`config.mk`:
```
export PLATFORM = ihp-sg13g2
export DESIGN_NAME = alu_ctrl_unit
export DESIGN_NICKNAME = d
export VERILOG_FILES = /design/src/rtl/alu_pkg.sv /design/src/rtl/alu_func_decode.sv /design/src/rtl/alu_ctrl_unit.sv
export SDC_FILE = /design/constraint.sdc
export NUM_CORES = 1
export LEC_CHECK = 0
export ABC_CLOCK_PERIOD_IN_PS = 900
export BUFFER_PORTS_ARGS = -buffer_cell sg13g2_buf_2
export CORE_AREA = 24 24 87 90
export CTS_CLUSTER_SIZE = 6
export DETAILED_ROUTE_END_ITERATION = 10
export DIE_AREA = 0 0 111 114
export REMOVE_ABC_BUFFERS = 1
export SYNTH_ARGS = -nofsm -noshare
export SYNTH_HDL_FRONTEND = slang
export SYNTH_HIERARCHICAL = 1
export SYNTH_SLANG_ARGS = --single-unit
```
`constraint.sdc`:
```
create_clock -name clk -period 0.9 [get_ports clk]
set_input_delay 0.18 -clock clk [delete_from_list [all_inputs] [get_ports clk]]
set_output_delay 0.18 -clock clk [all_outputs]
set_load 0.01 [all_outputs]
```
`src/rtl/alu_pkg.sv`:
```
// Shared constants for the ALU control path: op classes, R-type func codes, ALU selects.
// The ALU_CTRL_EXT_EN extension codes are always defined here; only the decoder gates them.
package alu_pkg;

  localparam int CTRL_W = 4;
  localparam int FUNC_W = 6;
  localparam int OP_W   = 2;

  typedef logic [OP_W-1:0]   op_t;
  typedef logic [FUNC_W-1:0] func_t;
  typedef logic [CTRL_W-1:0] sel_t;

  // Operation class from main control
  localparam op_t OPC_MEM   = 2'b00;
  localparam op_t OPC_BR    = 2'b01;
  localparam op_t OPC_RTYPE = 2'b10;
  localparam op_t OPC_RSVD  = 2'b11;

  // Base R-type function codes
  localparam func_t F_ADD  = 6'b100000;
  localparam func_t F_ADDU = 6'b100001;
  localparam func_t F_SUB  = 6'b100010;
  localparam func_t F_SUBU = 6'b100011;
  localparam func_t F_AND  = 6'b100100;
  localparam func_t F_OR   = 6'b100101;
  localparam func_t F_SLT  = 6'b101010;

  // Extension R-type function codes
  localparam func_t F_NOR  = 6'b100111;
  localparam func_t F_XOR  = 6'b100110;
  localparam func_t F_SLL  = 6'b000000;
  localparam func_t F_SRL  = 6'b000010;
  localparam func_t F_SLTU = 6'b101011;

  // ALU operation selects
  localparam sel_t ALU_AND  = 4'b0000;
  localparam sel_t ALU_OR   = 4'b0001;
  localparam sel_t ALU_ADD  = 4'b0010;
  localparam sel_t ALU_SUB  = 4'b0110;
  localparam sel_t ALU_SLT  = 4'b0111;
  localparam sel_t ALU_SLL  = 4'b1000;
  localparam sel_t ALU_SRL  = 4'b1001;
  localparam sel_t ALU_SLTU = 4'b1010;
  localparam sel_t ALU_NOR  = 4'b1100;
  localparam sel_t ALU_XOR  = 4'b1101;
  localparam sel_t ALU_BAD  = 4'b1111;

  typedef struct packed {
    sel_t sel;
    logic illegal;
  } dec_t;

  function automatic dec_t mk_dec(input sel_t sel, input logic illegal);
    dec_t d;
    d.sel     = sel;
    d.illegal = illegal;
    return d;
  endfunction

  localparam dec_t DEC_BAD = '{sel: ALU_BAD, illegal: 1'b1};

endpackage

```
`src/rtl/alu_func_decode.sv`:
```
// Combinational R-type func -> {ALU select, illegal} table; ALU_CTRL_EXT_EN adds nor/xor/sll/srl/sltu.
// Latency: none (pure combinational). Backpressure: none.
module alu_func_decode
  import alu_pkg::*;
(
  input  logic [FUNC_W-1:0] func,
  output dec_t              dec
);

  always_comb begin
    dec = DEC_BAD;
    // Unknown func bits match no item and land on the default
    case (func)
      F_ADD:   dec = mk_dec(ALU_ADD, 1'b0);
      F_ADDU:  dec = mk_dec(ALU_ADD, 1'b0);
      F_SUB:   dec = mk_dec(ALU_SUB, 1'b0);
      F_SUBU:  dec = mk_dec(ALU_SUB, 1'b0);
      F_AND:   dec = mk_dec(ALU_AND, 1'b0);
      F_OR:    dec = mk_dec(ALU_OR,  1'b0);
      F_SLT:   dec = mk_dec(ALU_SLT, 1'b0);
`ifdef ALU_CTRL_EXT_EN
      F_NOR:   dec = mk_dec(ALU_NOR,  1'b0);
      F_XOR:   dec = mk_dec(ALU_XOR,  1'b0);
      F_SLL:   dec = mk_dec(ALU_SLL,  1'b0);
      F_SRL:   dec = mk_dec(ALU_SRL,  1'b0);
      F_SLTU:  dec = mk_dec(ALU_SLTU, 1'b0);
`endif
      default: dec = DEC_BAD;
    endcase
  end

endmodule

```
`src/rtl/alu_ctrl_unit.sv`:
```
// ALU control: muxes op class with the R-type func decode and registers {alu_control, illegal}.
// Latency: 1 cycle, samples every cycle, no backpressure. Optional ALU_CTRL_EXT_EN widens the func table.
module alu_ctrl_unit
  import alu_pkg::*;
#(
  parameter int CTRL_W = alu_pkg::CTRL_W,
  parameter int FUNC_W = alu_pkg::FUNC_W,
  parameter int OP_W   = alu_pkg::OP_W
) (
  input  logic              clk,
  input  logic              rst,
  input  logic [OP_W-1:0]   alu_op,
  input  logic [FUNC_W-1:0] func,
  output logic [CTRL_W-1:0] alu_control,
  output logic              illegal
);

  dec_t func_dec;
  dec_t nxt_dec;

  alu_func_decode u_func_decode (
    .func (func),
    .dec  (func_dec)
  );

  // func only steers the result for R-type, so it is a true don't-care elsewhere
  always_comb begin
    nxt_dec = DEC_BAD;
    case (alu_op)
      OPC_MEM:   nxt_dec = mk_dec(ALU_ADD, 1'b0);
      OPC_BR:    nxt_dec = mk_dec(ALU_SUB, 1'b0);
      OPC_RTYPE: nxt_dec = func_dec;
      default:   nxt_dec = DEC_BAD;
    endcase
  end

  always_ff @(posedge clk) begin
    if (rst) begin
      alu_control <= ALU_ADD;
      illegal     <= 1'b0;
    end else begin
      alu_control <= nxt_dec.sel;
      illegal     <= nxt_dec.illegal;
    end
  end

endmodule

```
# Word level (Yosys, flattened, before mapping)
# Cells that the tools add are included.
# word_totals
ff_bits	5
latchBits	0
ram_bits	0
romBits	0
input_bits	10
out_inout_bits	5
mem_count	0
# classes
n_addsub	0
mul	0
div_mod_pow	0
n_lt_le_gt_ge	0
eq_ne	9
n_shift	0
n_mux	2
bitwise	0
n_reduce_logical	3
# ops
op	count
$eq A6 B6 Y1 const B	7
$pmux W5 S5	1
$pmux W5 S3	1
$reduce_or A2 Y1	2
$eq A2 B1 Y1 const B	1
$eq A2 B2 Y1 const B	1
$logic_not A2 Y1	1

# Depth between registers and ports, before layout
# Gate-level depths: netlist (run 1).
# depth
ltp_word	4
mapped_depth	6
mapped_depth_nobuf	5

# By module
# The synthesis (run 1) kept the hierarchy.
# by_module_without_submodules
module	n_inst	cells_each	area_per_inst_um2	seq_area_each_um2
alu_ctrl_unit	1	16	339.3	244.9
alu_func_decode	1	10	99.8	0.0

# Worst setup path before layout (run 1)
# OpenSTA, ideal clock, no wires.
# synth_path
kind	input to register
from	input func[0]
to	register alu_control[3]
setup_time_ns	0.118
arrival_ns	0.560
required_ns	0.782
slack_ns	0.223
stages	6
path_cell_list	nand2b_1 > a221oi_1 > inv_1 > buf_1 > nor2_1 > nor2_1
# synth_lines
element	line_no	rtl
from (decl)	alu_ctrl_unit.sv:13	input logic [FUNC_W-1:0] func,
to (signal assigned)	alu_ctrl_unit.sv:42	alu_control <= nxt_dec.sel;
to (decl)	alu_ctrl_unit.sv:14	output logic [CTRL_W-1:0] alu_control,

==> results of run 1 <==
-- placed cells by master, fill, tap and decap left out --
cell      instances
nand2_1           1
nand3b_1          1
buf_2            17
nand2b_2          2
dfrbpq_1          5
o21ai_1           1
nor2_1            7
inv_1             2
a221oi_1          1
tiehi             5
nand2b_1          2
or3_1             1
nor2_2            1
a21oi_1           1
-- synthesized netlist by cell type --
| library cell | number | area, sq um |
|---|---|---|
| nand2b_1 | 2 | 18.14 |
| nand2_1 | 1 | 7.258 |
| buf_1 | 1 | 7.258 |
| nor2_1 | 7 | 50.80 |
| inv_1 | 1 | 5.443 |
| dfrbpq_1 | 5 | 244.9 |
| tiehi | 1 | 7.258 |
| or3_1 | 1 | 12.70 |
| nand2b_2 | 2 | 29.03 |
| nand3b_1 | 1 | 12.70 |
| nor2_2 | 1 | 10.89 |
| o21ai_1 | 1 | 9.072 |
| a21oi_1 | 1 | 9.072 |
| a221oi_1 | 1 | 14.52 |
-- worst min path at each step --
stage	from	end	depth (start not counted)
after floorplan	rst	alu_control[2]	1
after global placement	rst	alu_control[2]	2
after detailed placement	rst	alu_control[2]	2
after CTS	rst	alu_control[2]	2
after global routing	rst	alu_control[2]	2
final	rst	alu_control[2]	2
-- state kept, by name, summed over array words and instances (netlist names) --
name         count
alu_control      4
illegal          1
-- metrics by stage --
| step | total power, uW | hold WS [ns] | cells | area, sq um |
|---|---|---|---|---|
| after CTS | 477.2 | 0.1554 | 47 | 620.5 |
| final | 472.9 | 0.1575 | 47 | 620.5 |
| after floorplan | 326.7 | 0.2359 | 29 | 460.9 |
| after global routing | 495.7 | 0.1511 | 47 | 620.5 |
| after global placement | 353.7 | 0.3077 | 43 | 587.9 |
| after detailed placement | 354.4 | 0.3067 | 43 | 587.9 |
-- power groups by stage --
stage | combinational (uW) | clock (uW) | sequential (uW)
6_report | 46.1 | 122 | 305
5_1_grt | 52.7 | 138 | 305
4_1_cts | 46.5 | 126 | 305
3_5_place_dp | 46.4 | 0 | 308
3_3_place_gp | 45.8 | 0 | 308
2_1_floorplan | 16.4 | 0 | 310
-- logic make-up after synthesis --
logic type / after synthesis / share of synthesized area
other: 1 / 0.01653
DFF: 5 / 0.5579
AOI/OAI and AO/OA: 3 / 0.07438
and+or+nand+nor: 15 / 0.3223
buffers and inverters: 2 / 0.02893
-- final cells by class --
| type | instances | area [sq um] | share of cell area |
|---|---|---|---|
| inverter | 1 | 5.443 | 0.008772 |
| sequential | 5 | 244.9 | 0.3947 |
| timing repair buffer | 14 | 127.0 | 0.2047 |
| clock inverter | 1 | 5.443 | 0.008772 |
| tie | 5 | 36.29 | 0.05848 |
| multi-input combinational | 18 | 174.2 | 0.2807 |
| clock buffer | 3 | 27.22 | 0.04386 |
-- layer usage --
metal,part of all wire,up-vias,global-route usage
Metal1,-,123,-
Metal2,0.36,107,0.02430
Metal3,0.64,0,0.02671
Metal4,0,0,0
Metal5,0,-,0
-- critical path: stages --
cell and delay, ns:
buf_2 0.06, nand2b_2 0.10, nor2_2 0.07, nand3b_1 0.09, or3_1 0.15
==> summary.txt, run 1 <==
Pwr
  – Combinational Power Share: 0.097
  – Sw Pwr: 76.13 uW
  – Pleak: between 0.15 and 0.2 uW
  – Switching Share: 0.1610
  – Clock power share: 0.257
  – Pint: between 300 and 400 uW
  – Maximum vdd drop: ~0.91 mV
  – Sequential Power Share: 0.645
  – Pwr dens: 762.1 mW/mm^2

Yosys
  – Avg Inst Size Synth: about 17 sq um
  – Yosys warnings: 4
  – Post-Syn Area: roughly 440 sq um
  – Number of synthesized register bits: 5
  – Cells after synthesis: 26
  – Seq/Total Area, Yosys: 0.5579
  – Distinct cells, synth: 14

Route
  – Iter 0 DRT Violations: 15
  – Via-per-instance ratio: 4.894
  – ANT nets after route: 0
  – Metal3 Wirelength: approximately 640 um
  – DRC Markers: 0
  – Vias: 230
  – DRT Pass-1 Iters: 2
  – WL Metal2: approximately 360 um
  – Routed wl Metal4: 0 um
  – DRT Wirelength: ~1000 um
  – Avg WL per Cell: roughly 21 um

Timing
  – Worst-Margin Slew: between 0.1 and 0.15 ns
  – Setup tns final: 0 ns
  – Final min period: about 0.63 ns
  – Final setup margin: ~0.27 ns
  – Slew Limit Fails: 0
  – Max_slew headroom: 0.9505
  – RSZ-0062 raised after global routing: false
  – # setup viols final: 0
  – Fin crit share: 0.6945
  – Max Fclk: about 1600 MHz
  – Pins over their fanout limit: 0
  – Final Hold Viols: 0

Worst setup path
  – Arr. time, crit path: between 0.6 and 0.7 ns
  – Setup CP Type: in -> reg
  – Critical path launch point: func[4]
  – CP Launch Type: input port
  – Setup crit end kind: flop
  – Crit Path Max Fanout: 3
  – Crit path capture: alu_control[1]
  – WP data required: between 0.9 and 1 ns

Place
  – Routability congestion estimate from global placement: 0.5157
  – Worst slack at placement: 0.1249 ns
  – IO Port Bufs: 14

Flow run
  – Number of max-cap violations: 0

Clock tree
  – Post-CTS Resized: 0
  – Clock-pin slew on the worst setup and hold paths: 0.04 ns
  – Num CTS Buffers: 3
  – Root buf cell: buf_2
  – Clock buffer depth: 2
  – CTS tree: done
  – Post-CTS Hold Fix Bufs: 0
  – Clk sink count: 5
  – CTS H-tree depth: 1
  – Setup bufs post-CTS: 0

Layout
  – Final core utilization: 0.1632
  – Nets: just under 60
  – Antenna Cells: 0
  – Share of layout cells above drive strength 1: 0.4255
  – Fillers: roughly 290
  – Area Growth Syn to Fin: 41.32%

Global route
  – Total grt overflow: 0
  – Gr usage total: 0.01290
  – Global-route wire length before repair: ~1600 um
  – Largest net degree at the start of global routing: 6
  – Initial antenna violation count: 0
  – Number of global-route vias before repair: between 200 and 250

Worst hold path
  – Hold WC Path Type: in -> reg

Die
  – N_taps: 0
  – Chip width: 111 um
  – FP Rows: 16
  – Die ar.: 0.01265 sq mm
  – Die Y: 114 um
  – I/O pins: 15
  – Initial Util: 0.1155
  – CORE AREA: 0.003803 sq mm

Run status
  – Status: completed
Note: power is estimated with default switching activity, not from simulation.
==> inputs of run 2 (changes only) <==
ABC_AREA = 1   (was not set)
ABC_CLOCK_PERIOD_IN_PS = 800   (was 900)
clock period = 0.8 ns   (was 0.9 ns; I/O delays follow)
==> run 2 against run 1 <==
Net effect: utilization rose by 1.8 points; combinational power rose by 31%; sequential share of layout area fell by 3.9 points; final cell count rose by 21%; clock power rose by 12%; synthesized cell count rose by 38%; worst hold slack improved by 0.032 ns; first-iteration DRC count rose by 6.7%; global-route usage rose by 0.074 points; cell area rose by 11%; largest cell class unchanged; highest routed layer unchanged.
==> summary.txt, run 2 <==
Run status
  – Status: completed

Place
  – IO Port Bufs: 14
  – Routability congestion estimate from global placement: 0.5272
  – Post-DP HPWL: between 900 and 1000 um

Timing
  – Worst-Margin Slew: around 0.14 ns
  – RSZ-0062 raised after global routing: false
  – Final Hold Viols: 0
  – # setup viols final: 0
  – Fin crit share: 0.7513
  – Slew Limit Fails: 0
  – Pins over their fanout limit: 0
  – Max Fclk: approximately 1700 MHz
  – Final min period: around 0.60 ns
  – Setup tns final: 0 ns
  – Max_slew headroom: 0.9438

Clock tree
  – CTS H-tree depth: 1
  – Setup bufs post-CTS: 0
  – Clock-pin slew on the worst setup and hold paths: 0.04 ns
  – Post-CTS Resized: 0
  – Root buf cell: buf_2
  – Post-CTS Hold Fix Bufs: 0
  – Clock buffer depth: 2
  – CTS tree: done
  – Num CTS Buffers: 3
  – Clk sink count: 5

Yosys
  – Seq/Total Area, Yosys: 0.4839
  – Xor/xnor cell area share of the yosys netlist: 0
  – Post-synth top flop: dfrbpq_1
  – Post-synthesis mux area share: 0
  – Dominant cells by area after synthesis: dfrbpq_1 48%, nand2_1 7.2%, nor2_1 5.7%
  – Post-Syn Area: 506.2 sq um
  – Cells after synthesis: 36
  – Area share of the largest cell type after synthesis: 0.4839
  – Combinational family with the most area after synthesis: simple AND/OR/NAND/NOR gates
  – Top cells by count, synth: 5 x dfrbpq_1, 5 x inv_1, 5 x nand2_1
  – Number of synthesized register bits: 5
  – Cell taking the most area after synthesis: dfrbpq_1
  – Distinct cells, synth: 15
  – Compound-gate portion of the synthesized area: 0.05376
  – Yosys warnings: 4
  – Avg Inst Size Synth: ~14 sq um
  – Simple-gate portion of the synthesized area: 0.3297

Layout
  – Area Growth Syn to Fin: 35.84%
  – Largest register FFs: 4
  – FF+latch area: approximately 240 sq um
  – Nets: between 60 and 70
  – Fillers: 292
  – Final core utilization: 0.1808
  – Antenna Cells: 0
  – Commonest non-fill, non-tap cell in the layout: buf_2
  – Registers with the most flip-flops: alu_control x4, illegal x1
  – Share of layout cells above drive strength 1: 0.4035
  – Area of the multi-input gates: between 150 and 200 sq um
  – Largest Register: alu_control
  – Most frequent cells in the layout: 17 x buf_2, 6 x inv_1, 5 x nand2_1, 5 x dfrbpq_1, 5 x tiehi

Route
  – Via-per-instance ratio: 4.421
  – Iter 0 DRT Violations: 16
  – DRT Wirelength: between 1000 and 1500 um
  – ANT nets after route: 0
  – DRT Pass-1 Iters: 2
  – Avg WL per Cell: about 18 um
  – DRC Markers: 0
  – Vias: 252

Die
  – Die ar.: 0.01265 sq mm
  – Chip width: between 100 and 150 um
  – CORE AREA: 0.003803 sq mm
  – Initial Util: 0.1331
  – FP Rows: 16
  – N_taps: 0
  – Die Y: around 110 um
  – I/O pins: 15

Worst setup path
  – CP Cell Sequence: buf_2 -> nor3_2 -> inv_2 -> nor2b_2 -> nor2_1 -> inv_1 -> a21oi_1
  – Crit-path slowest cell: nor3_2
  – Arr. time, crit path: 0.62 ns
  – WP data required: 0.82 ns
  – Critical path launch point: func[4]
  – Crit path capture: illegal
  – CP Launch Type: input port
  – Crit Path Max Fanout: 4
  – Setup CP Type: in -> reg
  – Setup crit end kind: flop
  – Peak per-stage delay on the critical path: 0.15 ns

Global route
  – Gr usage total: 0.01364
  – Initial antenna violation count: 0
  – Global-route wire length before repair: 1749 um
  – Total grt overflow: 0
  – Number of global-route vias before repair: a little over 300
  – Largest net degree at the start of global routing: 5

Pwr
  – Tot Pwr: roughly 540 uW
  – Pwr dens: 786.7 mW/mm^2
  – Maximum vdd drop: about 1.7 mV
  – Pleak: roughly 0.2 uW

Worst hold path
  – Hold WC Path Type: in -> reg
  – Hold Path Depth: 2

Flow run
  – Number of max-cap violations: 0
## run 2: cells by family after synthesis
logic type	count (synthesis)
and+or+nand+nor	18
buffers and inverters	9
DFF	5
AOI/OAI and AO/OA	3
other	1
## run 2: metrics by stage
stage,setup slack (ns),area [sq um],hold slack [ns],std cells
floorplan,0.1667,528.0,0.2447,39
global placement,0.07074,655.0,0.3304,53
detailed placement,0.04140,655.0,0.3339,53
CTS,0.1925,687.7,0.1893,57
global route,0.1291,687.7,0.1946,57
finish,0.1989,687.7,0.1892,57
## run 2: worst max-delay path: cells and delay by family
kind	cells	cell delay, ns
compound gates	1	0.06
simple gates	3	0.25
buf+inv	3	0.16
## run 2: how the worst min path moves through the flow
| stage | start | endpoint | slack [ns] |
|---|---|---|---|
| finish | alu_op[1] | alu_control[1] | 0.19 |
| detailed placement | alu_op[1] | alu_control[1] | 0.33 |
| floorplan | alu_op[1] | alu_control[1] | 0.24 |
| global route | alu_op[1] | alu_control[1] | 0.19 |
| global placement | alu_op[1] | alu_control[1] | 0.33 |
| CTS | alu_op[1] | alu_control[1] | 0.19 |
## run 2: layer usage
metal   wire length [um]  global-route usage  part of all wire  up-vias
Metal5                 0                   0                 0        -
Metal4                 0                   0                 0        0
Metal3               615             0.02785              0.59        0
Metal2               435             0.02622              0.41      104
Metal1                 -                   -                 -      148
## run 2: power by group
group          total (uW)  switching (uW)  internal [uW]
clock                 137            59.4           77.1
sequential            344            1.49            342
combinational        60.4            31.2           29.1
## run 2: cell type report
| class | count | area share |
|---|---|---|
| Clock buffer | 3 | 0.03958 |
| Clock inverter | 1 | 0.007916 |
| Inverter | 8 | 0.07652 |
| Multi-Input combinational cell | 21 | 0.2823 |
| Sequential cell | 5 | 0.3562 |
| Tie cell | 5 | 0.05277 |
| Timing Repair Buffer | 14 | 0.1847 |
